`src/rtl/tff_down_counter_pkg.sv`:
```
// Shared types and limits for the toggle-cell down-counter.
// State encoding plus the WIDTH legality check used at elaboration.
package tff_down_counter_pkg;

  typedef enum logic {
    ST_IDLE = 1'b0,
    ST_RUN  = 1'b1
  } state_t;

  localparam int WIDTH_MIN = 2;
  localparam int WIDTH_MAX = 16;

  function automatic bit width_ok(input int w);
    return (w >= WIDTH_MIN) && (w <= WIDTH_MAX);
  endfunction

endpackage

```
`src/rtl/tff_down_counter_if.sv`:
```
// Control/status bundle for tff_down_counter; clk and clear stay plain ports.
interface tff_down_counter_if #(
  parameter int WIDTH = 4
);
  logic             load;
  logic [WIDTH-1:0] D;
  logic             en;
  logic             auto;
  logic [WIDTH-1:0] Q;
  logic             tc;
  logic             busy;

  modport master (output load, D, en, auto, input  Q, tc, busy);
  modport slave  (input  load, D, en, auto, output Q, tc, busy);
endinterface

```
`src/rtl/tff_load_cell.sv`:
```
// One T flip-flop with synchronous clear and a parallel-load mux.
module tff_load_cell (
  input  logic clk,
  input  logic clear,
  input  logic load,
  input  logic d,
  input  logic t,
  output logic q
);

  always_ff @(posedge clk) begin
    if (clear)     q <= 1'b0;
    else if (load) q <= d;
    else           q <= q ^ t;
  end

endmodule

```
`src/rtl/tff_down_counter.sv`:
```
// Loadable modulo down-counter built from toggle cells; flags expiry with a
// registered tc pulse and optionally reloads from R.
module tff_down_counter
  import tff_down_counter_pkg::*;
#(
  parameter int WIDTH = 4
) (
  input  logic               clk,
  input  logic               clear,
  tff_down_counter_if.slave  bus
);

  if (!width_ok(WIDTH)) begin : g_width_chk
    $error("tff_down_counter: WIDTH must be in 2..16");
  end

  state_t           state, state_nxt;
  logic [WIDTH-1:0] q, r, d_sel, tgl, zero_pfx;
  logic             run, cnt_en, expiry, reload, cell_load;
  logic             tc_q, tc_nxt;

  assign run       = (state == ST_RUN);
  assign cnt_en    = run & bus.en;
  assign expiry    = cnt_en & (q == WIDTH'(1));
  assign reload    = expiry & bus.auto;
  // Auto-reload reuses the cells' parallel-load path with R as the source.
  assign cell_load = bus.load | reload;
  assign d_sel     = bus.load ? bus.D : r;

  // Bit i toggles when every lower bit is zero (borrow ripple).
  assign zero_pfx[0] = 1'b1;
  for (genvar i = 1; i < WIDTH; i++) begin : g_pfx
    assign zero_pfx[i] = zero_pfx[i-1] & ~q[i-1];
  end

  for (genvar i = 0; i < WIDTH; i++) begin : g_cell
    assign tgl[i] = cnt_en & zero_pfx[i];
    tff_load_cell u_cell (
      .clk   (clk),
      .clear (clear),
      .load  (cell_load),
      .d     (d_sel[i]),
      .t     (tgl[i]),
      .q     (q[i])
    );
  end

  // Load outranks expiry, so a load on the expiry cycle cancels tc.
  always_comb begin
    state_nxt = state;
    tc_nxt    = 1'b0;
    if (bus.load) begin
      state_nxt = (bus.D != '0) ? ST_RUN : ST_IDLE;
    end else if (expiry) begin
      tc_nxt = 1'b1;
      if (!bus.auto) state_nxt = ST_IDLE;
    end
  end

  always_ff @(posedge clk) begin
    if (clear) begin
      state <= ST_IDLE;
      tc_q  <= 1'b0;
      r     <= '0;
    end else begin
      state <= state_nxt;
      tc_q  <= tc_nxt;
      if (bus.load) r <= bus.D;
    end
  end

  assign bus.Q    = q;
  assign bus.tc   = tc_q;
  assign bus.busy = run;

endmodule

```
`src/flat_wrapper.sv`:
```
// flat-port wrapper written by rule: the top's interface ports become plain ports
module tff_down_counter_flat import tff_down_counter_pkg::*;
#(
  parameter int WIDTH = 4
)
  (clk, clear, bus_load, bus_D, bus_en, bus_auto, bus_Q, bus_tc, bus_busy);
  tff_down_counter_if #(.WIDTH(WIDTH)) bus_i ();
  input  logic clk;
  input  logic clear;
  input wire logic [$bits(bus_i.load)-1:0] bus_load;
  input wire logic [$bits(bus_i.D)-1:0] bus_D;
  input wire logic [$bits(bus_i.en)-1:0] bus_en;
  input wire logic [$bits(bus_i.auto)-1:0] bus_auto;
  output wire logic [$bits(bus_i.Q)-1:0] bus_Q;
  output wire logic [$bits(bus_i.tc)-1:0] bus_tc;
  output wire logic [$bits(bus_i.busy)-1:0] bus_busy;
  assign bus_i.load = bus_load;
  assign bus_i.D = bus_D;
  assign bus_i.en = bus_en;
  assign bus_i.auto = bus_auto;
  assign bus_Q = bus_i.Q;
  assign bus_tc = bus_i.tc;
  assign bus_busy = bus_i.busy;
  tff_down_counter #(.WIDTH(WIDTH)) u_core (.clk(clk), .clear(clear), .bus(bus_i));
endmodule
```
`config.mk`:
```
export PLATFORM = ihp-sg13g2
export DESIGN_NAME = tff_down_counter_flat
export DESIGN_NICKNAME = d
export VERILOG_FILES = /design/src/rtl/tff_down_counter_pkg.sv /design/src/rtl/tff_down_counter_if.sv /design/src/rtl/tff_load_cell.sv /design/src/rtl/tff_down_counter.sv /design/src/flat_wrapper.sv
export SDC_FILE = /design/constraint.sdc
export NUM_CORES = 1
export LEC_CHECK = 0
export BUFFER_PORTS_ARGS = -buffer_cell sg13g2_buf_4
export CORE_AREA = 35 35 98 101
export DETAILED_ROUTE_END_ITERATION = 10
export DIE_AREA = 0 0 133 136
export PLACE_DENSITY = 0.45
export SLEW_MARGIN = 20
export SYNTH_ARGS = -nofsm -noshare
export SYNTH_HDL_FRONTEND = slang
export SYNTH_SLANG_ARGS = --single-unit
```
`constraint.sdc`:
```
create_clock -name clk -period 1.7 [get_ports clk]
set_input_delay 0 -clock clk [delete_from_list [all_inputs] [get_ports clk]]
set_output_delay 0 -clock clk [all_outputs]
set_load 0.1 [all_outputs]
```
==> out/qor.yml, run 1 <==
synth:
  synth_compound_area_share_pct: 8.895
  yosysSeqAreaShare_pct: 50.10
  ys_ff_latch: 10
  synth_cell_type_count: 22
  synthMuxAreaShare_pct: 5.567
  synth_comb_area_leader: "simple AND/OR/NAND/NOR gates"
  yosysTopAreaCellShare_pct: 50.10
  netlist_instances: 56
  synth.most_common_cell: "dfrbpq_1"
  synthTopCellsByCount: "10 x dfrbpq_1, 6 x nand2b_1, 4 x buf_1"
  syn_area_um2: 978.0
  synth_xor_area_share_pct: 4.453
  synth_area_leaders: "dfrbpq_1 50%, mux2_1 5.6%, nand2b_1 5.6%"
  ys.flop_type: "dfrbpq_1"
  avgSynthCellArea_um2: 17.46
  synth-simple-area-share_pct: 24.68
  yosys_warnings: 1
  yosys.area.top_type: "dfrbpq_1"
detailed_routing:
  wl_metal2_mm: 1.169
  wl_metal3_um: 925
  drtIter0Drc: 2
  first_pass_iters: 2
  viasPerCell: 5.125
  drtAntennaViolNets: 0
  wl_mm: 2.094
  routedWlPerCell_um: 26.18
  drcViolationCount: 0
  vias: 410
  dr_wl_metal4_um: 0
setup_path:
  worstPathRequired_ns: 1.74
  crit_path_start_kind: "flip-flop"
  cp_max_fo: 5
  path_class: "flip-flop to flip-flop"
  cp.buffers_inverters: 0
  path_cells: "nand2b_2 -> nor4_2 -> or3_2 -> a22oi_1"
  slowest_stage: "dfrbpq_1"
  worstSetupEndpointType: "flip-flop"
  critPathTopFamily: "simple AND/OR/NAND/NOR gates"
  crit_arrival_ns: 1.00
  cpPeakStageDelay_ns: 0.24
cts:
  cts_max_level: 1
  numClockSinks: 10
  cts_hold_buf: 2
  cts_resized: 0
  clockBufferDepth: 2
  cts_tree: "done"
  root_buffer: "buf_2"
  post-cts-setup-buffer-count: 0
  clk_latency_ns: 0.17
  cts_buffers: 3
  clkSlewWorstSetupHoldPaths_ns: 0.06
final_layout:
  fillerInstances: 264
  fin_util_pct: 33.54
  area_growth_syn_to_layout_pct: 30.43
  n_antenna_cell: 0
  nets: 91
  drive_gt1_share_pct: 27.50
grt:
  grt_pass1_vias: 456
  antenna_found_initial: 0
  grt_start_max_net_pins: 9
  track_usage_pct: 1.699
  grt_pass1_wl_mm: 3.160
  overflow: 0
pwr:
  clockPowerShare_pct: 16.3
  netSwitchingFraction_pct: 22.98
  p_leak_nw: 161.6
  power_density_nw_per_um2: 417.7
  p_seq_share_pct: 64.6
  pwr-share-comb_pct: 19.1
  p_int_mw: 0.4102
  vdd_drop_max_v: 0.005609
  p_switching_mw: 0.1224
  total_power_mw: 0.5328
sta:
  max_freq_mhz: 1038
  period_share_pct: 56.67
  period_needed_ns: 0.9635
  rsz0062_at_grt: "false"
  worst_pin_slew_ns: 0.1809
  slew_headroom_pct: 92.78
  final.setup.tns_ns: 0
  worst_clock_skew_ns: 0.006117
  slew_violations: 0
  timing.final.hold_violations: 0
  finalSetupViolations: 0
  drv_fanout: 0
floorplanning:
  std_cell_rows: 16
  die_area_um2: 18090
  start_util_pct: 25.72
  taps: 0
  num_io_pins: 15
  core_um2: 3803
  die_x_um: 133
  die_h_um: 136
job:
  cap_violations: 0
placed_design:
  port_buffers: 14
  gp_congestion: 0.4629
min_path:
  worstHoldPathType: "primary input to flip-flop"
run_status:
  status: "complete, no violations"
-- path summary, 6_finish.rpt --
path,from,endpoint,slack (ns),cells past startpoint
max,u_core.g_cell[1].u_cell.q,u_core.g_cell[1].u_cell.q,0.74,4
min,bus_D[3],u_core.r[3],0.04,3
max reg2reg,u_core.g_cell[1].u_cell.q,u_core.g_cell[1].u_cell.q,0.74,4
min reg2reg,u_core.r[3],u_core.r[3],0.33,2
-- tightest hold or removal path, stage by stage --
cell and delay (ns):
buf_4 0.06, nand2_1 0.04, a21oi_1 0.08
-- sequential cells by signal, summed over array words and instances (netlist names) --
name                    cells
u_core.g_cell.u_cell.q      4
u_core.r                    4
u_core.bus.busy             1
u_core.bus.tc               1
-- power by group through the flow --
| stage | Clock, mW | Sequential (mW) | Combinational (mW) |
|---|---|---|---|
| final | 0.0870 | 0.344 | 0.102 |
| after detailed placement | 0 | 0.350 | 0.100 |
| after global routing | 0.0992 | 0.345 | 0.108 |
| after CTS | 0.0928 | 0.344 | 0.104 |
| after floorplan | 0 | 0.353 | 0.0660 |
| after global placement | 0 | 0.350 | 0.100 |
-- final cells by class --
type                       instances  area (um2)  area share, %
multi-input combinational         37       426.4          33.43
timing repair buffer              17       243.1          19.06
sequential                        10       489.9          38.41
tie                               10       72.58          5.690
inverter                           3       16.33          1.280
clock buffer                       3       27.22          2.134
-- placed cells by master, fill, tap and decap left out --
| cell | netlist | final |
|---|---|---|
| a21oi_1 | 3 | 3 |
| a22oi_1 | 3 | 3 |
| buf_1 | 4 | 1 |
| buf_2 | 1 | 3 |
| buf_4 | 0 | 14 |
| dfrbpq_1 | 10 | 10 |
| dlygate4sd3_1 | 0 | 2 |
| inv_1 | 3 | 3 |
| mux2_1 | 3 | 3 |
| nand2_1 | 3 | 3 |
| nand2b_1 | 6 | 6 |
| nand2b_2 | 2 | 2 |
| nand3b_1 | 1 | 1 |
| nor2_1 | 1 | 1 |
| nor2b_1 | 3 | 3 |
| nor3_2 | 1 | 1 |
| nor4_1 | 2 | 2 |
| nor4_2 | 1 | 1 |
| o21ai_1 | 3 | 3 |
| or3_2 | 1 | 1 |
| or4_1 | 1 | 1 |
| tiehi | 1 | 10 |
| xnor2_1 | 1 | 1 |
| xor2_1 | 2 | 2 |
-- logic make-up (layout without fill, tap and decap cells) --
family | Yosys count | after routing
multiplexers | 3 | 3
AND/OR/NAND/NOR | 22 | 22
buffers and inverters | 8 | 23
XOR/XNOR | 3 | 3
flip-flops | 10 | 10
other | 1 | 10
AO/OA/AOI/OAI | 9 | 9
-- per-layer routing --
metal   global-route usage [%]  share of wire (%)
Metal2                   4.082                 56
Metal3                   2.853                 44
Metal4                       0                  0
Metal5                       0                  0
-- through the flow --
step	hold slack [ns]	setup slack, ns	cell area (um2)	std cells
2_1_floorplan	0.06205	0.5732	1043	65
3_3_place_gp	0.1485	0.7681	1216	75
3_5_place_dp	0.1491	0.7666	1216	75
4_1_cts	0.03340	0.7385	1276	80
5_1_grt	0.03806	0.6844	1276	80
6_report	0.03599	0.7365	1276	80
No activity file was read; power rests on OpenSTA's default activity.
==> run 2: changes to the inputs <==
Settings changed: PLACE_DENSITY 0.45 to 0.47.
Clock period 1.7 ns to 0.85 ns, I/O delays scaled along.
==> run 2 against run 1 <==
Against the previous run:
- non-clock buffer count increased by 8
- cell count increased by 11%
- routed wire length decreased by 0.33%
- combinational power increased by 120%
- clock-buffer cell count increased by 1
==> out/qor.yml, run 2 (synthesis gave the netlist of run 1 again) <==
floorplanning:
  num_io_pins: 15  # unchanged
  die_area_um2: 18090  # unchanged
  taps: 0  # unchanged
  start_util_pct: 25.72  # unchanged
  die_x_um: 133  # unchanged
  core_um2: 3803  # unchanged
  die_h_um: 136  # unchanged
  std_cell_rows: 16  # unchanged
grt:
  antenna_found_initial: 0  # unchanged
  track_usage_pct: 1.644  # -0.055 points
  grt_start_max_net_pins: 9  # unchanged
  overflow: 0  # unchanged
  grt_pass1_wl_mm: 3.074  # -2.7%
  grt_pass1_vias: 481  # +5.5%
final_layout:
  multiInputGateArea_um2: 430.0  # +0.85%
  fillerInstances: 267  # +1.1%
  seqCellArea_um2: 493.5  # +0.74%
  postLayoutCellArea_um2: 1337  # +4.8%
  instances_no_fill: 89  # +11%
  drive_gt1_share_pct: 29.21  # +1.7 points
  n_antenna_cell: 0  # unchanged
  final_cell_mix: "15 x buf_4, 11 x buf_1, 10 x tiehi"
  fin_util_pct: 35.16  # +1.6 points
  final_common_cell: "buf_4"
  area_growth_syn_to_layout_pct: 36.73
  reg_top3: "u_core.g_cell.u_cell.q: 4 flops, u_core.r: 4 flops"
  nets: 99  # +8.8%
pwr:
  netSwitchingFraction_pct: 22.79  # -0.19 points
  pwr-share-comb_pct: 20.4  # +1.3 points
  p_seq_share_pct: 62.5  # -2.1 points
  p_switching_mw: 0.2489  # +100%
  p_int_mw: 0.8429  # +110%
  vdd_drop_max_v: 0.003773  # -33%
  clockPowerShare_pct: 17.1  # +0.8 points
  power_density_nw_per_um2: 816.6  # +95%
  p_leak_nw: 157.7  # -2.4%
placed_design:
  gp_congestion: 0.4566  # -1.4%
  port_buffers: 14  # unchanged
  post-dp-hpwl_mm: 1.703
  numPlacedInstances: 81  # +8.0%
  placed_area_um2: 1261  # +3.7%
sta:
  finalSetupViolations: 0  # unchanged
  rsz0062_at_grt: "true"
  slew_violations: 0  # unchanged
  period_needed_ns: 0.8297  # -0.1338 ns
  slew_headroom_pct: 93.81  # +1.0 points
  max_freq_mhz: 1205  # +16%
  worst_pin_slew_ns: 0.1552  # -0.02575 ns
  timing.final.hold_violations: 0  # unchanged
  worst_clock_skew_ns: 0.004295  # -0.001821 ns
  drv_fanout: 0  # unchanged
  final.setup.tns_ns: 0  # unchanged
  period_share_pct: 97.61  # +41 points
  hold_slack_ns: 0.01348  # -0.02251 ns
detailed_routing:
  drcViolationCount: 0  # unchanged
  first_pass_iters: 4  # +2
  routedWlPerCell_um: 23.45  # -10%
  wl_mm: 2.087  # -0.33%
  vias: 447  # +9.0%
  viasPerCell: 5.022  # -2.0%
  drtAntennaViolNets: 0  # unchanged
  drtIter0Drc: 13  # +11
setup_path:
  critPathTopFamily: "simple AND/OR/NAND/NOR gates"
  worstPathRequired_ns: 0.90  # -0.84 ns
  cpPeakStageDelay_ns: 0.19  # -0.05 ns
  cp_max_fo: 4  # -1
  worstSetupEndpointType: "flip-flop"
  crit_path_start_kind: "flip-flop"
  path_cells: "nand2b_2 -> nor4_2 -> or3_2 -> a22oi_1"
  path_class: "flip-flop to flip-flop"
  cp.buffers_inverters: 0  # unchanged
  crit_arrival_ns: 0.87  # -0.13 ns
  slowest_stage: "dfrbpq_1"
cts:
  clk_latency_ns: 0.16  # about the same
  cts_max_level: 1  # unchanged
  cts_buffers: 3  # unchanged
  clkSlewWorstSetupHoldPaths_ns: 0.06  # about the same
  cts_tree: "done"
  clockBufferDepth: 2  # unchanged
  numClockSinks: 10  # unchanged
  root_buffer: "buf_2"
run_status:
  status: "complete, no violations"
min_path:
  worstHoldPathType: "primary input to flip-flop"
job:
  cap_violations: 0  # unchanged
[run 2: cell count changes in the layout (fill, tap and decap cells not counted)]
cell,before,now
buf_1,1,11
buf_4,14,15
dfrbpq_1,10,8
dfrbpq_2,0,2
dlygate4sd3_1,2,0
nand2_1,3,2
nand2_2,0,1
[run 2: power groups by stage]
stage	registers (mW)	logic, mW	clock network (mW)
6_report	0.682	0.223	0.186
5_1_grt	0.683	0.239	0.208
4_1_cts	0.680	0.224	0.196
3_5_place_dp	0.692	0.219	0
3_3_place_gp	0.691	0.219	0
2_1_floorplan	0.707	0.132	0
[run 2: path summary, 6_finish.rpt]
kind	from	end	slack, ns	cells past startpoint
setup reg to reg	u_core.g_cell[3].u_cell.q	u_core.g_cell[1].u_cell.q	0.02	4
hold reg to reg	u_core.r[3]	u_core.r[3]	0.34	2
setup / recovery	u_core.g_cell[3].u_cell.q	u_core.g_cell[1].u_cell.q	0.02	4
hold / removal	clear	u_core.r[3]	0.01	2
[run 2: final cells by class]
class	instances	area share (%)
Tie cell	10	5.427
Clock buffer	4	2.578
Timing Repair Buffer	25	21.71
Sequential cell	10	36.91
Multi-Input combinational cell	37	32.16
Inverter	3	1.221
[run 2: stage by stage]
| step | total power, mW | worst slack (ns) |
|---|---|---|
| after global placement | 0.9106 | 0.005892 |
| after floorplan | 0.8387 | -0.08199 |
| after detailed placement | 0.9103 | -0.0007008 |
| final | 1.092 | 0.02034 |
| after CTS | 1.100 | 0.005689 |
| after global routing | 1.131 | -0.03620 |
[run 2: per-layer routing]
metal,track usage [%],vias up,wire [um]
Metal1,-,250,-
Metal2,4.108,191,1135
Metal3,2.638,6,934
Metal4,0,0,16
Metal5,0,-,0
[run 2: timing repair]
action / 4_1_cts / 5_1_grt
setup buffers: 2 / 2
cloned: 0 / 0
resized for setup: 0 / 2
hold buffers: 0 / 0
pin swaps: 2 / 5
endpoints found under the setup margin: 3 / 5
